===== config.mk =====
export PLATFORM = asap7
export DESIGN_NAME = led_scan_ctrl
export DESIGN_NICKNAME = d
export VERILOG_FILES = /design/src/rtl/led_scan_ctrl.sv
export SDC_FILE = /design/constraint.sdc
export NUM_CORES = 1
export LEC_CHECK = 0
export ABC_AREA = 1
export CAP_MARGIN = 20
export CORE_MARGIN = 3
export CORE_UTILIZATION = 37
export CORNER = WC
export CTS_CLUSTER_SIZE = 14
export DETAILED_ROUTE_END_ITERATION = 12
export DONT_BUFFER_PORTS = 1
export PLACE_DENSITY = 0.57
export REMOVE_ABC_BUFFERS = 1
export SYNTH_ARGS = -nofsm -noshare
export SYNTH_HDL_FRONTEND = slang
export SYNTH_SLANG_ARGS = --single-unit

===== constraint.sdc =====
# times in ps, capacitances in fF
create_clock -name clk -period 465 [get_ports clk]
set_input_delay 46.5 -clock clk [delete_from_list [all_inputs] [get_ports clk]]
set_output_delay 46.5 -clock clk [all_outputs]
set_load 2 [all_outputs]

===== src/rtl/led_scan_ctrl.sv =====
// Memory-mapped, time-multiplexed LED/7-segment driver with one-hot active-low digit selects.
// Optional brightness PWM is compiled in when LED_SCAN_PWM_EN is defined.
module led_scan_ctrl #(
    parameter int unsigned       NUM_DIGITS = 4,
    parameter int unsigned       SEG_W      = 8,
    parameter int unsigned       ADDR_W     = 8,
    parameter logic [ADDR_W-1:0] BASE_ADDR  = 8'hF0,
    parameter int unsigned       SCAN_DIV   = 4096
) (
    input  logic                  clk,
    input  logic                  rst_n,
    input  logic                  we,
    input  logic [ADDR_W-1:0]     addr,
    input  logic [SEG_W-1:0]      wdata,
    output logic [SEG_W-1:0]      rdata,
    output logic [NUM_DIGITS-1:0] dig_n,
    output logic [SEG_W-1:0]      seg
);

    localparam int unsigned       CNT_W    = $clog2(SCAN_DIV);
    localparam int unsigned       IDX_W    = $clog2(NUM_DIGITS);
    localparam logic [ADDR_W-1:0] LAST_OFF = ADDR_W'(NUM_DIGITS);
    localparam logic [SEG_W-1:0]  CTRL_RST = SEG_W'(8'h0F);
    localparam logic [IDX_W-1:0]  IDX_LAST = IDX_W'(NUM_DIGITS - 1);

    logic [SEG_W-1:0]      digit_q [NUM_DIGITS];
    logic [SEG_W-1:0]      digit_d [NUM_DIGITS];
    logic [SEG_W-1:0]      ctrl_q, ctrl_d;
    logic [SEG_W-1:0]      rdata_q, rdata_d;
    logic [CNT_W-1:0]      cnt_q, cnt_d;
    logic [IDX_W-1:0]      idx_q, idx_d;
    logic [SEG_W-1:0]      slot_seg_q, slot_seg_d;
    logic [NUM_DIGITS-1:0] slot_sel_q, slot_sel_d;
    logic                  slot_en_q, slot_en_d;
    logic [SEG_W-1:0]      seg_q, seg_d;
    logic [NUM_DIGITS-1:0] dig_n_q, dig_n_d;

    logic [ADDR_W-1:0] off;
    logic              in_range;
    logic              slot_start;
    logic              pwm_on;
    logic              lit;

    assign off      = addr - BASE_ADDR;
    assign in_range = (addr >= BASE_ADDR) && (off <= LAST_OFF);

    // Register file: write port and registered readback (old value on same-cycle write).
    always_comb begin
        digit_d = digit_q;
        ctrl_d  = ctrl_q;
        rdata_d = '0;
        if (in_range) begin
            if (off == LAST_OFF) begin
                rdata_d = ctrl_q;
            end
            for (int unsigned k = 0; k < NUM_DIGITS; k++) begin
                if (off == ADDR_W'(k)) begin
                    rdata_d = digit_q[k];
                end
            end
        end
        if (we && in_range) begin
            if (off == LAST_OFF) begin
                ctrl_d = wdata;
            end
            for (int unsigned k = 0; k < NUM_DIGITS; k++) begin
                if (off == ADDR_W'(k)) begin
                    digit_d[k] = wdata;
                end
            end
        end
    end

`ifdef LED_SCAN_PWM_EN
    assign pwm_on = (cnt_q[CNT_W-1 -: 3] <= ctrl_q[3:1]);
`else
    assign pwm_on = 1'b1;
`endif

    // Scan engine: segment data is latched only at slot start; enable gates every cycle
    // but a slot disabled part-way stays dark until the next slot boundary.
    always_comb begin
        cnt_d      = cnt_q + CNT_W'(1);
        idx_d      = idx_q;
        slot_seg_d = slot_seg_q;
        slot_sel_d = slot_sel_q;
        slot_start = (cnt_q == '0);
        slot_en_d  = slot_en_q & ctrl_q[0];
        if (slot_start) begin
            slot_en_d  = ctrl_q[0];
            slot_sel_d = NUM_DIGITS'(1) << idx_q;
            idx_d      = (idx_q == IDX_LAST) ? '0 : idx_q + IDX_W'(1);
            for (int unsigned k = 0; k < NUM_DIGITS; k++) begin
                if (idx_q == IDX_W'(k)) begin
                    slot_seg_d = digit_q[k];
                end
            end
        end
        lit     = slot_en_d & pwm_on;
        seg_d   = lit ? slot_seg_d : '0;
        dig_n_d = lit ? ~slot_sel_d : '1;
    end

    always_ff @(posedge clk) begin
        if (!rst_n) begin
            digit_q    <= '{default: '0};
            ctrl_q     <= CTRL_RST;
            rdata_q    <= '0;
            cnt_q      <= '0;
            idx_q      <= '0;
            slot_seg_q <= '0;
            slot_sel_q <= '0;
            slot_en_q  <= 1'b0;
            seg_q      <= '0;
            dig_n_q    <= '1;
        end else begin
            digit_q    <= digit_d;
            ctrl_q     <= ctrl_d;
            rdata_q    <= rdata_d;
            cnt_q      <= cnt_d;
            idx_q      <= idx_d;
            slot_seg_q <= slot_seg_d;
            slot_sel_q <= slot_sel_d;
            slot_en_q  <= slot_en_d;
            seg_q      <= seg_d;
            dig_n_q    <= dig_n_d;
        end
    end

    assign rdata = rdata_q;
    assign seg   = seg_q;
    assign dig_n = dig_n_q;

endmodule


* Word-level counts from Yosys, hierarchy flattened
Cells that the tools add are included.
Word-level totals: register bits 87, bits of input ports 19, output and inout bits 20, logic and storage cells 53
Cells by class: add/sub/neg operators 3, magnitude comparators 2, eq/ne operators 7, shift-type cells 1, multiplexer cells 13, bitwise gates (word level) 2, reductions and logical operators 12
Operator list (number):
- 8-bit two-way mux | 10
- 8-bit by 2-bit == test with 1-bit output (second input constant) | 2
- 2-bit AND reduction | 7
- 12-bit by 1-bit adder with 12-bit output (second input constant) | 1
- 12-bit zero test | 1
- 8-bit by 1-bit == test with 1-bit output (second input constant) | 1
- 8-bit by 3-bit == test with 1-bit output (second input constant) | 1
- 8-bit greater-or-equal comparator (second input constant) | 1
- 8-bit by 3-bit <= comparator with 1-bit output (second input constant) | 1
- 8-bit zero test | 1
- 8-bit subtractor (second input constant) | 1
- 2-bit == test (second input constant) | 2
- 4-bit two-way mux | 1
- 4-bit NOT | 1
- 1-bit by 2-bit left shift with 4-bit output (first input constant) | 1
- 2-bit by 1-bit adder with 2-bit output (second input constant) | 1
- 2-bit by 1-bit == test with 1-bit output (second input constant) | 1
- 1-bit logical AND | 2
- 2-bit zero test | 1
- 2-bit two-way mux | 1
- 1-bit bitwise AND | 1
- 1-bit two-way mux | 1

* Depth between registers and ports, before layout
Gate-level depths: netlist of the first run.
word-level depth 7, mapped depth 10, gate-level depth less buffers 8

* Worst setup path before layout of the first run
Ideal clock, no wire load.
path type reg2reg, from register cnt_q[5], to register dig_n_q[0], in the netlist dig_n[0], setup time 28.9 ps, arrival time 376.1 ps, data required time 436.1 ps, path slack 60.1 ps, stages on the path, launching flop included 8, path buffers 1, cells stage by stage DFFHQNx1 NAND2x1 NOR3x1 NAND2x1 NOR2x1 OAI21x1 BUFx3 AO21x1
On the way: longest elaborated chain between the ends 3, elaborated cells on any way between the ends 5, those cells by class mux (2); bitwise (1); reduce/logical (2)
RTL lines:
- start: declaration | RTL line 30 | logic [CNT_W-1:0] cnt_q, cnt_d;
- start signal: assignment | RTL line 120 | cnt_q <= cnt_d;
- 12-bit zero test * | RTL line 87 | slot_start = (cnt_q == '0);
- 1-bit two-way mux / 4-bit two-way mux (equally long branches) | RTL line 89 | if (slot_start) begin
- 2-bit AND reduction (no source line) / 4-bit NOT (equally long branches)
- end signal: assignment | RTL line 126 | dig_n_q <= dig_n_d;
- end: declaration | RTL line 36 | logic [NUM_DIGITS-1:0] dig_n_q, dig_n_d;
Mark *: on every way between the ends. The rest lies on a longest branch, timed or not. A chain may end at the register's enable or synchronous reset.

* Worst setup path in the final report of the first run
from register cnt_q[5], to register seg_q[6], in the netlist seg[6]
On the way: longest elaborated chain between the ends 3, elaborated cells on any way between the ends 4, those cells by class mux (2); reduce/logical (2)
RTL lines:
- 12-bit zero test * | RTL line 87
- 1-bit two-way mux | RTL line 89
- 2-bit AND reduction (no source line)
- end signal: assignment | RTL line 125 | seg_q <= seg_d;
- end: declaration | RTL line 35 | logic [SEG_W-1:0] seg_q, seg_d;
Marked as above.

==> run summary, run 1 <==
Resized cells post-CTS -> 0
critical path fanouts, max -> 7
Async SR Flop Fraction -> 0
share of the synthesized area in compound gates (AO/OA/AOI/OAI) -> 0.244
Final GP Congestion -> 0.537
Remaining Overflow, GRT -> 0
TritonCTS sink count -> 87
most common cell in the synthesized netlist -> DFFHQNx1_ASAP7_75t_R
I/O Buffers -> 0
top cells by area in the synthesized netlist -> DFFHQNx1_ASAP7_75t_R (39%), NOR2x1_ASAP7_75t_R (11%), AOI21x1_ASAP7_75t_R (7.7%), OAI21x1_ASAP7_75t_R (5.5%), NAND3x1_ASAP7_75t_R (5.4%)
most common library cells after synthesis -> DFFHQNx1_ASAP7_75t_R (87), NOR2x1_ASAP7_75t_R (85), INVx1_ASAP7_75t_R (80)
max_slew headroom -> 0.251
insertion delay of the later-clocked pin in the worst-skew pair -> 95 ps
number of warnings printed during yosys synthesis -> 1
switching power as a share of total power -> 0.256
share of synthesized cell area in full adder, half adder and majority cells -> 0
cell chosen for the clock root -> BUFx4_ASAP7_75t_R
maximum resistive drop on vdd -> 1410 µV
Worst path top cell family by delay -> simple AND/OR/NAND/NOR gates
total CTS buffers -> 9
wire length of the first global-routing pass -> 2.00 mm
clock skew after layout -> 6.60 ps
Final Max Slew Viols -> 0
post-route core utilization -> 0.418
area occupied by multi-input gates -> 34.6 µm²
Initial Util -> 0.382
Combinational Power Share -> 0.120
share of the yosys chip area belonging to registers -> 0.388
slowest cell on the critical path -> DFFHQNx1_ASAP7_75t_R
synthesized cell area -> 65.5 µm²
fraction of power consumed by the clock network -> 0.338
violation count after the first detailed-route iteration -> 90
IO Count -> 39
mean post-synth cell area -> 0.129 µm²
Final Hold Vio Count -> 0
P_sw -> 86.9 µW
CP peak stage delay -> 111 ps
wirelength, routed -> 1.28 mm
unrepaired setup endpoints after global routing -> no
Core Area -> 171 µm²
fraction of layout cells with a size suffix above 1 -> 0.217
antenna-violating nets left -> 0
flop and latch count out of synthesis -> 87
number of buffers on the longest clock path -> 2
number of stages on the worst hold path -> 3
Worst setup EP type -> register
kind of critical path -> reg2reg
number of inserted filler cells in the final layout -> 860
M4 routed wirelength -> 99 µm
combinational family with the most area after synthesis -> simple AND/OR/NAND/NOR gates
category of the worst setup path launch point -> register
cell type with the largest total area after synthesis -> DFFHQNx1_ASAP7_75t_R
number of hold buffers added after CTS -> 29
routed via count divided by cell count -> 6.36
Die H -> 19.3 µm
final worst-path cycle share -> 0.910
pin count of the biggest net entering global routing -> 37
post-route M2 wirelength -> 561 µm
M3 routed wirelength -> 586 µm
die area -> 372 µm²
Pre-antenna DRT Iters -> 4
vias in the first global route -> 3826
Highest Clock Rate -> 2360 MHz
fin crit period -> 423 ps
Cell Int Power -> 251 µW
outcome -> completed
Tightest Pin Transition -> 240 ps
fraction of post-synthesis cell area in the top cell type by area -> 0.388
sequential share of power -> 0.543
P&R area growth vs syn -> 9.56%
post-synthesis xor/xnor area fraction -> 0
Leakage -> 0.815 µW
standard-cell rows -> 48
Nets -> 563
signal arrival time at the worst endpoint -> 512 ps
Buf/Inv on CP -> 1
setup slack at placement -> 48.9 ps
number of distinct library cell variants in the gate-level netlist after synthesis -> 28
detailed-route via count -> 4104
post-synthesis cell count -> 508
post-CTS setup buffer count -> 0
Routed wire per std cell -> 1.99 µm
Post-synth top flop -> DFFHQNx1_ASAP7_75t_R
max_cap viols -> 0
HPWL reported at the end of detailed placement -> 940 µm
horizontal extent of the die -> 19.3 µm
kind of path behind the tightest hold check -> in2reg
worst setup slack after layout -> 41.6 ps
DRC violation count after routing -> 0
H-tree depth reported by CTS -> 3
number of gates on the worst path with buffers counted -> 7
Final setup viols -> 0
required time reported for the critical path endpoint -> 554 ps
synthesized-area fraction occupied by and/or/nand/nor cells -> 0.284
clock tree from TritonCTS -> done
clock-pin slew reported for the worst setup and hold paths after clock tree synthesis -> 38 ps
number of cell instances on the worst register-to-register path -> 7
combined flip-flop and latch cell area -> 25.4 µm²
cells along the critical path -> NAND2x1, NOR3x1, NAND2x1, NOR2x1, OAI21x1, BUFx2, NOR2x1
Diodes inserted -> 0
power density over the cells -> 4730 mW/mm²
overall track demand over capacity in global routing -> 0.0429
==> layout make-up <==
type                       count  share of cell area
clock buffer                  15              0.0258
clock inverter                 1             0.00102
inverter                      84              0.0527
multi-input combinational    320               0.482
sequential                    87               0.354
tap                           96              0.0390
timing repair buffer          42              0.0458
==> per-layer routing <==
| layer | GRT usage | part of all wire | vias to the layer above |
|---|---|---|---|
| M4 | 0.0165 | 0.077 | 30 |
| M6 | 0 | 0 | 0 |
| M2 | 0.0988 | 0.44 | 2228 |
| M1 | - | - | 1698 |
| M7 | 0 | 0 | - |
| M3 | 0.0797 | 0.46 | 148 |
| M5 | 0.0139 | 0.030 | 0 |
==> per-stage QoR <==
stage               instances  setup TNS (ps)  cell area (µm²)  hold slack [ps]  total power [µW]
floorplan                 491           -4229             63.7             47.0               222
global placement          599               0             67.6             50.4               228
detailed placement        599               0             67.6             51.1               228
CTS                       644               0             71.6             1.09               341
global route              645               0             71.7             4.96               349
finish                    645               0             71.7             8.61               339
==> worst reg2reg max path: stages, from the launching register on <==
cell and delay (ps):
DFFHQNx1_ASAP7_75t_R 111, NAND2x1_ASAP7_75t_R 36, NOR3x1_ASAP7_75t_R 32, NAND2x1_ASAP7_75t_R 54, NOR2x1_ASAP7_75t_R 47, OAI21x1_ASAP7_75t_R 47, BUFx2_ASAP7_75t_R 64, NOR2x1_ASAP7_75t_R 28
==> registers in the layout, indices dropped and copies added, names as in the netlist <==
register	cells
digit_q	32
cnt_q	12
ctrl_q	8
rdata	8
seg	8
slot_seg_q	8
dig_n	4
slot_sel_q	4
idx_q	2
slot_en_q	1
==> power by group through the flow <==
stage	Combinational [µW]	Clock [µW]	Sequential, µW
after floorplan	30.7	0	191
after global placement	36.1	0	191
after detailed placement	36.3	0	191
after CTS	41.0	116	184
after global routing	43.5	122	184
final	40.6	114	184
==> logic make-up (layout without fill, tap and decap cells) <==
| family | after synthesis | after routing |
|---|---|---|
| buf+inv | 101 | 142 |
| compound gates | 137 | 137 |
| simple gates | 183 | 183 |
| flops | 87 | 87 |
==> worst paths after layout <==
path	from	endpoint	slack [ps]
setup / recovery	cnt_q[5]$_SDFF_PN0_	seg[6]$_SDFF_PN0_	42
hold / removal	we	digit_q[9]$_SDFFE_PN0P_	9
setup reg to reg	cnt_q[5]$_SDFF_PN0_	seg[6]$_SDFF_PN0_	42
hold reg to reg	slot_seg_q[0]$_SDFF_PN0_	seg[0]$_SDFF_PN0_	92
==> cell usage in the layout (no fill, tap or decap), types with 7 or more instances in the layout <==
| master | Yosys | layout |
|---|---|---|
| OAI21x1_ASAP7_75t_R | 31 | 31 |
| AO21x1_ASAP7_75t_R | 13 | 13 |
| BUFx4_ASAP7_75t_R | 0 | 9 |
| INVx1_ASAP7_75t_R | 80 | 79 |
| OR2x2_ASAP7_75t_R | 7 | 7 |
| OAI22x1_ASAP7_75t_R | 7 | 7 |
| NAND2x2_ASAP7_75t_R | 7 | 7 |
| AND2x2_ASAP7_75t_R | 12 | 12 |
| NAND3x1_ASAP7_75t_R | 22 | 22 |
| BUFx2_ASAP7_75t_R | 10 | 41 |
| NOR2x1_ASAP7_75t_R | 85 | 85 |
| AOI21x1_ASAP7_75t_R | 43 | 43 |
| AOI211x1_ASAP7_75t_R | 7 | 7 |
| AO22x1_ASAP7_75t_R | 7 | 7 |
| DFFHQNx1_ASAP7_75t_R | 87 | 87 |
| NAND2x1_ASAP7_75t_R | 30 | 30 |
| OA21x2_ASAP7_75t_R | 27 | 27 |
Note: power is estimated with default switching activity, not from simulation.
==> run 2: changes to the inputs <==
--- a/config.mk
+++ b/config.mk
@@ -10,6 +10,7 @@
 export CORE_MARGIN = 3
 export CORE_UTILIZATION = 37
 export CORNER = WC
+export CTS_BUF_LIST = BUFx8_ASAP7_75t_R
 export CTS_CLUSTER_SIZE = 14
 export DETAILED_ROUTE_END_ITERATION = 12
 export DONT_BUFFER_PORTS = 1
==> run summary, run 2 (synthesized netlist as in run 1, its figures left out) <==
outcome -> completed
I/O Buffers -> 0 (unchanged)
number of inserted filler cells in the final layout -> 864 (+0.47%)
TNS Setup -> 0 ps (unchanged)
Tightest Pin Transition -> 237 ps (-2.95 ps)
total CTS buffers -> 9 (unchanged)
number of gates on the worst path with buffers counted -> 7 (unchanged)
kind of critical path -> reg2reg
detailed-route via count -> 4005 (-2.4%)
wire length of the first global-routing pass -> 1.99 mm (-0.20%)
Leakage -> 0.801 µW (-1.7%)
cells along the critical path -> NAND2x1, NOR3x1, NAND2x1, NOR2x1, OAI21x1, BUFx2, NOR2x1
routed via count divided by cell count -> 6.39 (+0.39%)
Core Area -> 171 µm² (unchanged)
Initial Util -> 0.382 (unchanged)
power density over the cells -> 4990 mW/mm² (+5.5%)
most used cells in the layout excluding fill and tap cells -> DFFHQNx1_ASAP7_75t_R (87), NOR2x1_ASAP7_75t_R (85), INVx1_ASAP7_75t_R (81)
pin count of the biggest net entering global routing -> 37 (unchanged)
max_cap viols -> 0 (unchanged)
TritonCTS sink count -> 87 (unchanged)
wirelength, routed -> 1.28 mm (-0.39%)
unrepaired setup endpoints after global routing -> no
hold path startpoint -> addr[0]
violation count after the first detailed-route iteration -> 133 (+48%)
die area -> 372 µm² (unchanged)
fin crit period -> 419 ps (-4.57 ps)
dpl cell area -> 67.6 µm² (unchanged)
final worst-path cycle share -> 0.901 (-0.00983)
Pre-antenna DRT Iters -> 4 (unchanged)
Nets -> 545 (-3.2%)
register with the most flip-flops -> digit_q
number of flip-flops in the largest register -> 32 (unchanged)
antenna-violating nets left -> 0 (unchanged)
maximum resistive drop on vdd -> 1690 µV (+19%)
fraction of layout cells with a size suffix above 1 -> 0.186 (-0.0303)
horizontal extent of the die -> 19.3 µm (unchanged)
Final setup viols -> 0 (unchanged)
post-CTS setup buffer count -> 0 (unchanged)
Worst setup EP type -> register
Highest Clock Rate -> 2390 MHz (+1.1%)
standard-cell rows -> 48 (unchanged)
overall track demand over capacity in global routing -> 0.0432 (+0.000347)
clock tree from TritonCTS -> done
critical path fanouts, max -> 7 (unchanged)
HPWL reported at the end of detailed placement -> 940 µm (unchanged)
CP peak stage delay -> 107 ps (-4 ps)
clock skew after layout -> 4.42 ps (-2.18 ps)
vias in the first global route -> 3742 (-2.2%)
Worst path top cell family by delay -> simple AND/OR/NAND/NOR gates
number of stages on the worst hold path -> 3 (unchanged)
beginning of the worst register-to-register path -> cnt_q[5]$_SDFF_PN0_
biggest registers after layout -> digit_q x32, cnt_q x12
required time reported for the critical path endpoint -> 535 ps (-19 ps)
clock-pin slew reported for the worst setup and hold paths after clock tree synthesis -> 24 ps (-14 ps)
number of buffers on the longest clock path -> 2 (unchanged)
max_slew headroom -> 0.260 (+0.00920)
Final Max Slew Viols -> 0 (unchanged)
Final Hold Vio Count -> 0 (unchanged)
DRC violation count after routing -> 0 (unchanged)
setup slack at placement -> 48.9 ps (unchanged)
Remaining Overflow, GRT -> 0 (unchanged)
H-tree depth reported by CTS -> 3 (unchanged)
Non-Filler Cell Area, Final -> 70.8 µm² (-1.2%)
Buf/Inv on CP -> 1 (unchanged)
Final GP Congestion -> 0.537 (unchanged)
kind of path behind the tightest hold check -> in2reg
cell chosen for the clock root -> BUFx8_ASAP7_75t_R
launch point of the worst path -> cnt_q[5]$_SDFF_PN0_
category of the worst setup path launch point -> register
P&R area growth vs syn -> 8.20%
worst setup slack after layout -> 46.2 ps (+4.57 ps)
slowest cell on the critical path -> DFFHQNx1_ASAP7_75t_R
Routed wire per std cell -> 2.04 µm (+2.5%)
leading cell type in the layout, fill and taps excluded -> DFFHQNx1_ASAP7_75t_R
signal arrival time at the worst endpoint -> 489 ps (-23 ps)
post-route core utilization -> 0.413 (-0.00519)
IO Count -> 39 (unchanged)
insertion delay of the later-clocked pin in the worst-skew pair -> 78 ps (-17 ps)
Diodes inserted -> 0 (unchanged)
Die H -> 19.3 µm (unchanged)
number of cell instances on the worst register-to-register path -> 7 (unchanged)
run 2: changes by cell type in the layout (fill, tap and decap cells not counted), moves of 2 or more:
cell / delta
BUFx4_ASAP7_75t_R: -9
INVx1_ASAP7_75t_R: +2
BUFx2_ASAP7_75t_R: -20
BUFx4f_ASAP7_75t_R: -3
BUFx8_ASAP7_75t_R: +12
run 2: per-stage QoR:
stage / hold WS [ps] / total power, µW / cells
6_report: 9.25 / 354 / 627
5_1_grt: 7.23 / 364 / 627
4_1_cts: 0.625 / 356 / 626
3_5_place_dp: 51.1 / 228 / 599
3_3_place_gp: 50.4 / 228 / 599
2_1_floorplan: 47.0 / 222 / 491
run 2: layer usage:
| layer | GRT usage | routed length, µm | share of wire |
|---|---|---|---|
| M6 | 0 | 0 | 0 |
| M3 | 0.0789 | 577 | 0.45 |
| M5 | 0.0130 | 34 | 0.027 |
| M4 | 0.0195 | 123 | 0.096 |
| M2 | 0.0996 | 544 | 0.43 |
| M7 | 0 | 0 | 0 |
run 2: final timing paths:
check                           slack, ps                      end
worst min register to register         93      dig_n[3]$_SDFF_PN1_
worst max-delay path                   46        seg[6]$_SDFF_PN0_
worst min-delay path                    9  digit_q[0]$_SDFFE_PN0P_
worst max register to register         46        seg[6]$_SDFF_PN0_
run 2: what timing repair did:
item	CTS	global route
hold buffers	11	1
hold endpoints to repair	45	2
endpoints found under the setup margin	0	0
resized for setup	0	0
run 2: power breakdown:
group | internal [µW] | switching [µW]
registers | 183 | 2.39
logic | 11.7 | 26.6
clock network | 70.4 | 58.9
run 2: worst register-to-register path, delay by kind of cell, from the launching register on:
kind / cells / stage delay [ps]
compound gates: 1 / 46
flops: 1 / 107
buf+inv: 1 / 63
simple gates: 5 / 196
run 2: layout make-up:
class                      instances  area [µm²]  area share
sequential                        87        25.4       0.358
clock inverter                     4       0.248     0.00350
tap                               96        2.80      0.0395
timing repair buffer              24        1.97      0.0278
clock buffer                      12        2.10      0.0296
inverter                          84        3.78      0.0533
multi-input combinational        320        34.6       0.488
==> run 3: changes to the inputs <==
--- a/config.mk
+++ b/config.mk
@@ -10,12 +10,10 @@
 export CORE_MARGIN = 3
 export CORE_UTILIZATION = 37
 export CORNER = WC
-export CTS_BUF_LIST = BUFx8_ASAP7_75t_R
 export CTS_CLUSTER_SIZE = 14
 export DETAILED_ROUTE_END_ITERATION = 12
 export DONT_BUFFER_PORTS = 1
 export PLACE_DENSITY = 0.57
-export REMOVE_ABC_BUFFERS = 1
 export SYNTH_ARGS = -nofsm -noshare
 export SYNTH_HDL_FRONTEND = slang
 export SYNTH_SLANG_ARGS = --single-unit
==> constraint.sdc (replaced) <==
# times in ps, capacitances in fF
create_clock -name clk -period 493 [get_ports clk]
set_input_delay 49.3 -clock clk [delete_from_list [all_inputs] [get_ports clk]]
set_output_delay 49.3 -clock clk [all_outputs]
set_load 2 [all_outputs]
==> run summary, run 3 (synthesized netlist as in run 1, its figures left out) <==
Diodes inserted -> 0 (unchanged)
biggest registers after layout -> digit_q x32, cnt_q x12
final worst-path cycle share -> 0.890 (-0.0107)
TritonCTS sink count -> 87 (unchanged)
Leakage -> 0.805 µW (+0.48%)
kind of critical path -> reg2reg
cell chosen for the clock root -> BUFx4_ASAP7_75t_R
Die H -> 19.3 µm (unchanged)
pin count of the biggest net entering global routing -> 32 (-14%)
vias in the first global route -> 3836 (+2.5%)
reg2reg end -> seg[6]$_SDFF_PN0_
Cell Int Power -> 250 µW (-5.7%)
clock tree from TritonCTS -> done
clock-pin slew reported for the worst setup and hold paths after clock tree synthesis -> 39 ps (+15 ps)
violation count after the first detailed-route iteration -> 47 (-65%)
clock skew after layout -> 6.37 ps (+1.95 ps)
syn nets -> 527
routed via count divided by cell count -> 6.37 (-0.30%)
wire length of the first global-routing pass -> 2.03 mm (+2.1%)
number of placed instances, taps included -> 595 (-0.67%)
category of the worst setup path launch point -> register
IO Count -> 39 (unchanged)
die area -> 372 µm² (unchanged)
slack of the worst reg-to-reg path -> 54 ps (+8 ps)
outcome -> completed
post-route core utilization -> 0.415 (+0.00221)
wirelength, routed -> 1.31 mm (+2.3%)
power density over the cells -> 4690 mW/mm² (-6.0%)
Core Area -> 171 µm² (unchanged)
required time reported for the critical path endpoint -> 583 ps (+48 ps)
signal arrival time at the worst endpoint -> 529 ps (+40 ps)
total CTS buffers -> 9 (unchanged)
launch point of the worst path -> cnt_q[5]$_SDFF_PN0_
kind of path behind the tightest hold check -> in2reg
number of inserted filler cells in the final layout -> 865 (+0.12%)
Initial Util -> 0.382 (unchanged)
cells along the critical path -> NAND2x1, NOR3x1, NAND2x1, NOR2x1, OAI21x1, BUFx2, NOR2x1
H-tree depth reported by CTS -> 3 (unchanged)
M3 routed wirelength -> 564 µm (-2.3%)
maximum resistive drop on vdd -> 1500 µV (-11%)
P_sw -> 83.5 µW (-5.0%)
fin crit period -> 439 ps (+19.9 ps)
I/O Buffers -> 0 (unchanged)
fraction of layout cells with a size suffix above 1 -> 0.202 (+0.0158)
Remaining Overflow, GRT -> 0 (unchanged)
combined flip-flop and latch cell area -> 25.4 µm² (unchanged)
overall track demand over capacity in global routing -> 0.0440 (+0.000749)
most used cells in the layout excluding fill and tap cells -> DFFHQNx1_ASAP7_75t_R (87), NOR2x1_ASAP7_75t_R (85), INVx1_ASAP7_75t_R (79)
hold endpoint -> digit_q[13]$_SDFFE_PN0P_
Final Max Slew Viols -> 0 (unchanged)
detailed-route via count -> 4044 (+0.97%)
Highest Clock Rate -> 2280 MHz (-4.5%)
Final GP Congestion -> 0.532 (-0.99%)
Combinational Power Share -> 0.110 (about the same)
Final setup viols -> 0 (unchanged)
number of flip-flops in the largest register -> 32 (unchanged)
Pre-antenna DRT Iters -> 2 (-2)
beginning of the worst register-to-register path -> cnt_q[5]$_SDFF_PN0_
Tightest Pin Transition -> 229 ps (-7.46 ps)
Nets -> 554 (+1.7%)
CP peak stage delay -> 111 ps (+5 ps)
hold path startpoint -> wdata[5]
sequential share of power -> 0.521 (-0.003)
antenna-violating nets left -> 0 (unchanged)
Final Hold Vio Count -> 0 (unchanged)
DRC violation count after routing -> 0 (unchanged)
max_slew headroom -> 0.283 (+0.0233)
insertion delay of the later-clocked pin in the worst-skew pair -> 96 ps (+18 ps)
register with the most flip-flops -> digit_q
post-route M2 wirelength -> 579 µm (+6.4%)
leading cell type in the layout, fill and taps excluded -> DFFHQNx1_ASAP7_75t_R
slowest cell on the critical path -> DFFHQNx1_ASAP7_75t_R
Worst setup EP type -> register
TNS Setup -> 0 ps (unchanged)
number of cell instances on the worst register-to-register path -> 7 (unchanged)
HPWL reported at the end of detailed placement -> 952 µm (+1.3%)
max_cap viols -> 0 (unchanged)
unrepaired setup endpoints after global routing -> no
P&R area growth vs syn -> 8.78%
standard-cell rows -> 48 (unchanged)
Routed wire per std cell -> 2.06 µm (+0.98%)
worst hold margin -> 4.94 ps (-4.31 ps)
critical path fanouts, max -> 8 (+1)
number of buffers on the longest clock path -> 2 (unchanged)
number of stages on the worst hold path -> 3 (unchanged)
area occupied by multi-input gates -> 34.6 µm² (unchanged)
switching power as a share of total power -> 0.250 (+0.00129)
Layout Cells excl Fill -> 635 (+1.3%)
horizontal extent of the die -> 19.3 µm (unchanged)
fraction of power consumed by the clock network -> 0.370 (+0.004)
M4 routed wirelength -> 132 µm (+7.3%)
==> run 3: area by class of cell <==
| type | count | area share |
|---|---|---|
| multi-input combinational | 320 | 0.485 |
| clock buffer | 15 | 0.0311 |
| inverter | 84 | 0.0530 |
| timing repair buffer | 33 | 0.0348 |
| sequential | 87 | 0.356 |
| tap | 96 | 0.0393 |
==> run 3: timing repair <==
item / in CTS / in global routing
setup buffers: 0 / 0
resized for setup: 0 / 0
hold endpoints to repair: 53 / 2
hold buffers: 24 / 1
==> run 3: layer usage <==
metal | track usage | share of wire | up-vias
M7 | 0 | 0 | -
M6 | 0 | 0 | 0
M5 | 0.0122 | 0.024 | 0
M4 | 0.0225 | 0.10 | 25
M3 | 0.0776 | 0.43 | 144
M2 | 0.103 | 0.44 | 2196
M1 | - | - | 1679
==> run 3: worst max path at each step <==
stage / end / slack [ps] / cells past startpoint
floorplan: dig_n[0]$_SDFF_PN1_ / 88 / 7
global placement: seg[4]$_SDFF_PN0_ / 69 / 7
detailed placement: seg[4]$_SDFF_PN0_ / 57 / 7
CTS: seg[4]$_SDFF_PN0_ / 48 / 7
global route: seg[6]$_SDFF_PN0_ / 32 / 7
finish: seg[6]$_SDFF_PN0_ / 54 / 7
==> run 3: worst max-delay path, delay by kind of cell, from the launching register on <==
kind                   cells  cell delay, ps
flip-flops                 1             111
AO/OA/AOI/OAI              1              41
buffers and inverters      1              66
AND/OR/NAND/NOR            5             213
==> run 3: through the flow <==
step	cell area (µm²)	setup WS, ps	power [µW]
floorplan	65.4	88.1	210
global placement	67.2	69.4	214
finish	71.2	54.3	334
CTS	71.1	48.2	336
global route	71.2	31.9	344
detailed placement	67.2	57.4	214
==> run 3: power by group through the flow <==
stage | registers [µW] | logic (µW) | clock network, µW
2_1_floorplan | 181 | 29.8 | 0
3_3_place_gp | 181 | 33.1 | 0
3_5_place_dp | 181 | 33.3 | 0
4_1_cts | 174 | 37.3 | 125
5_1_grt | 174 | 39.2 | 131
6_report | 174 | 36.7 | 124
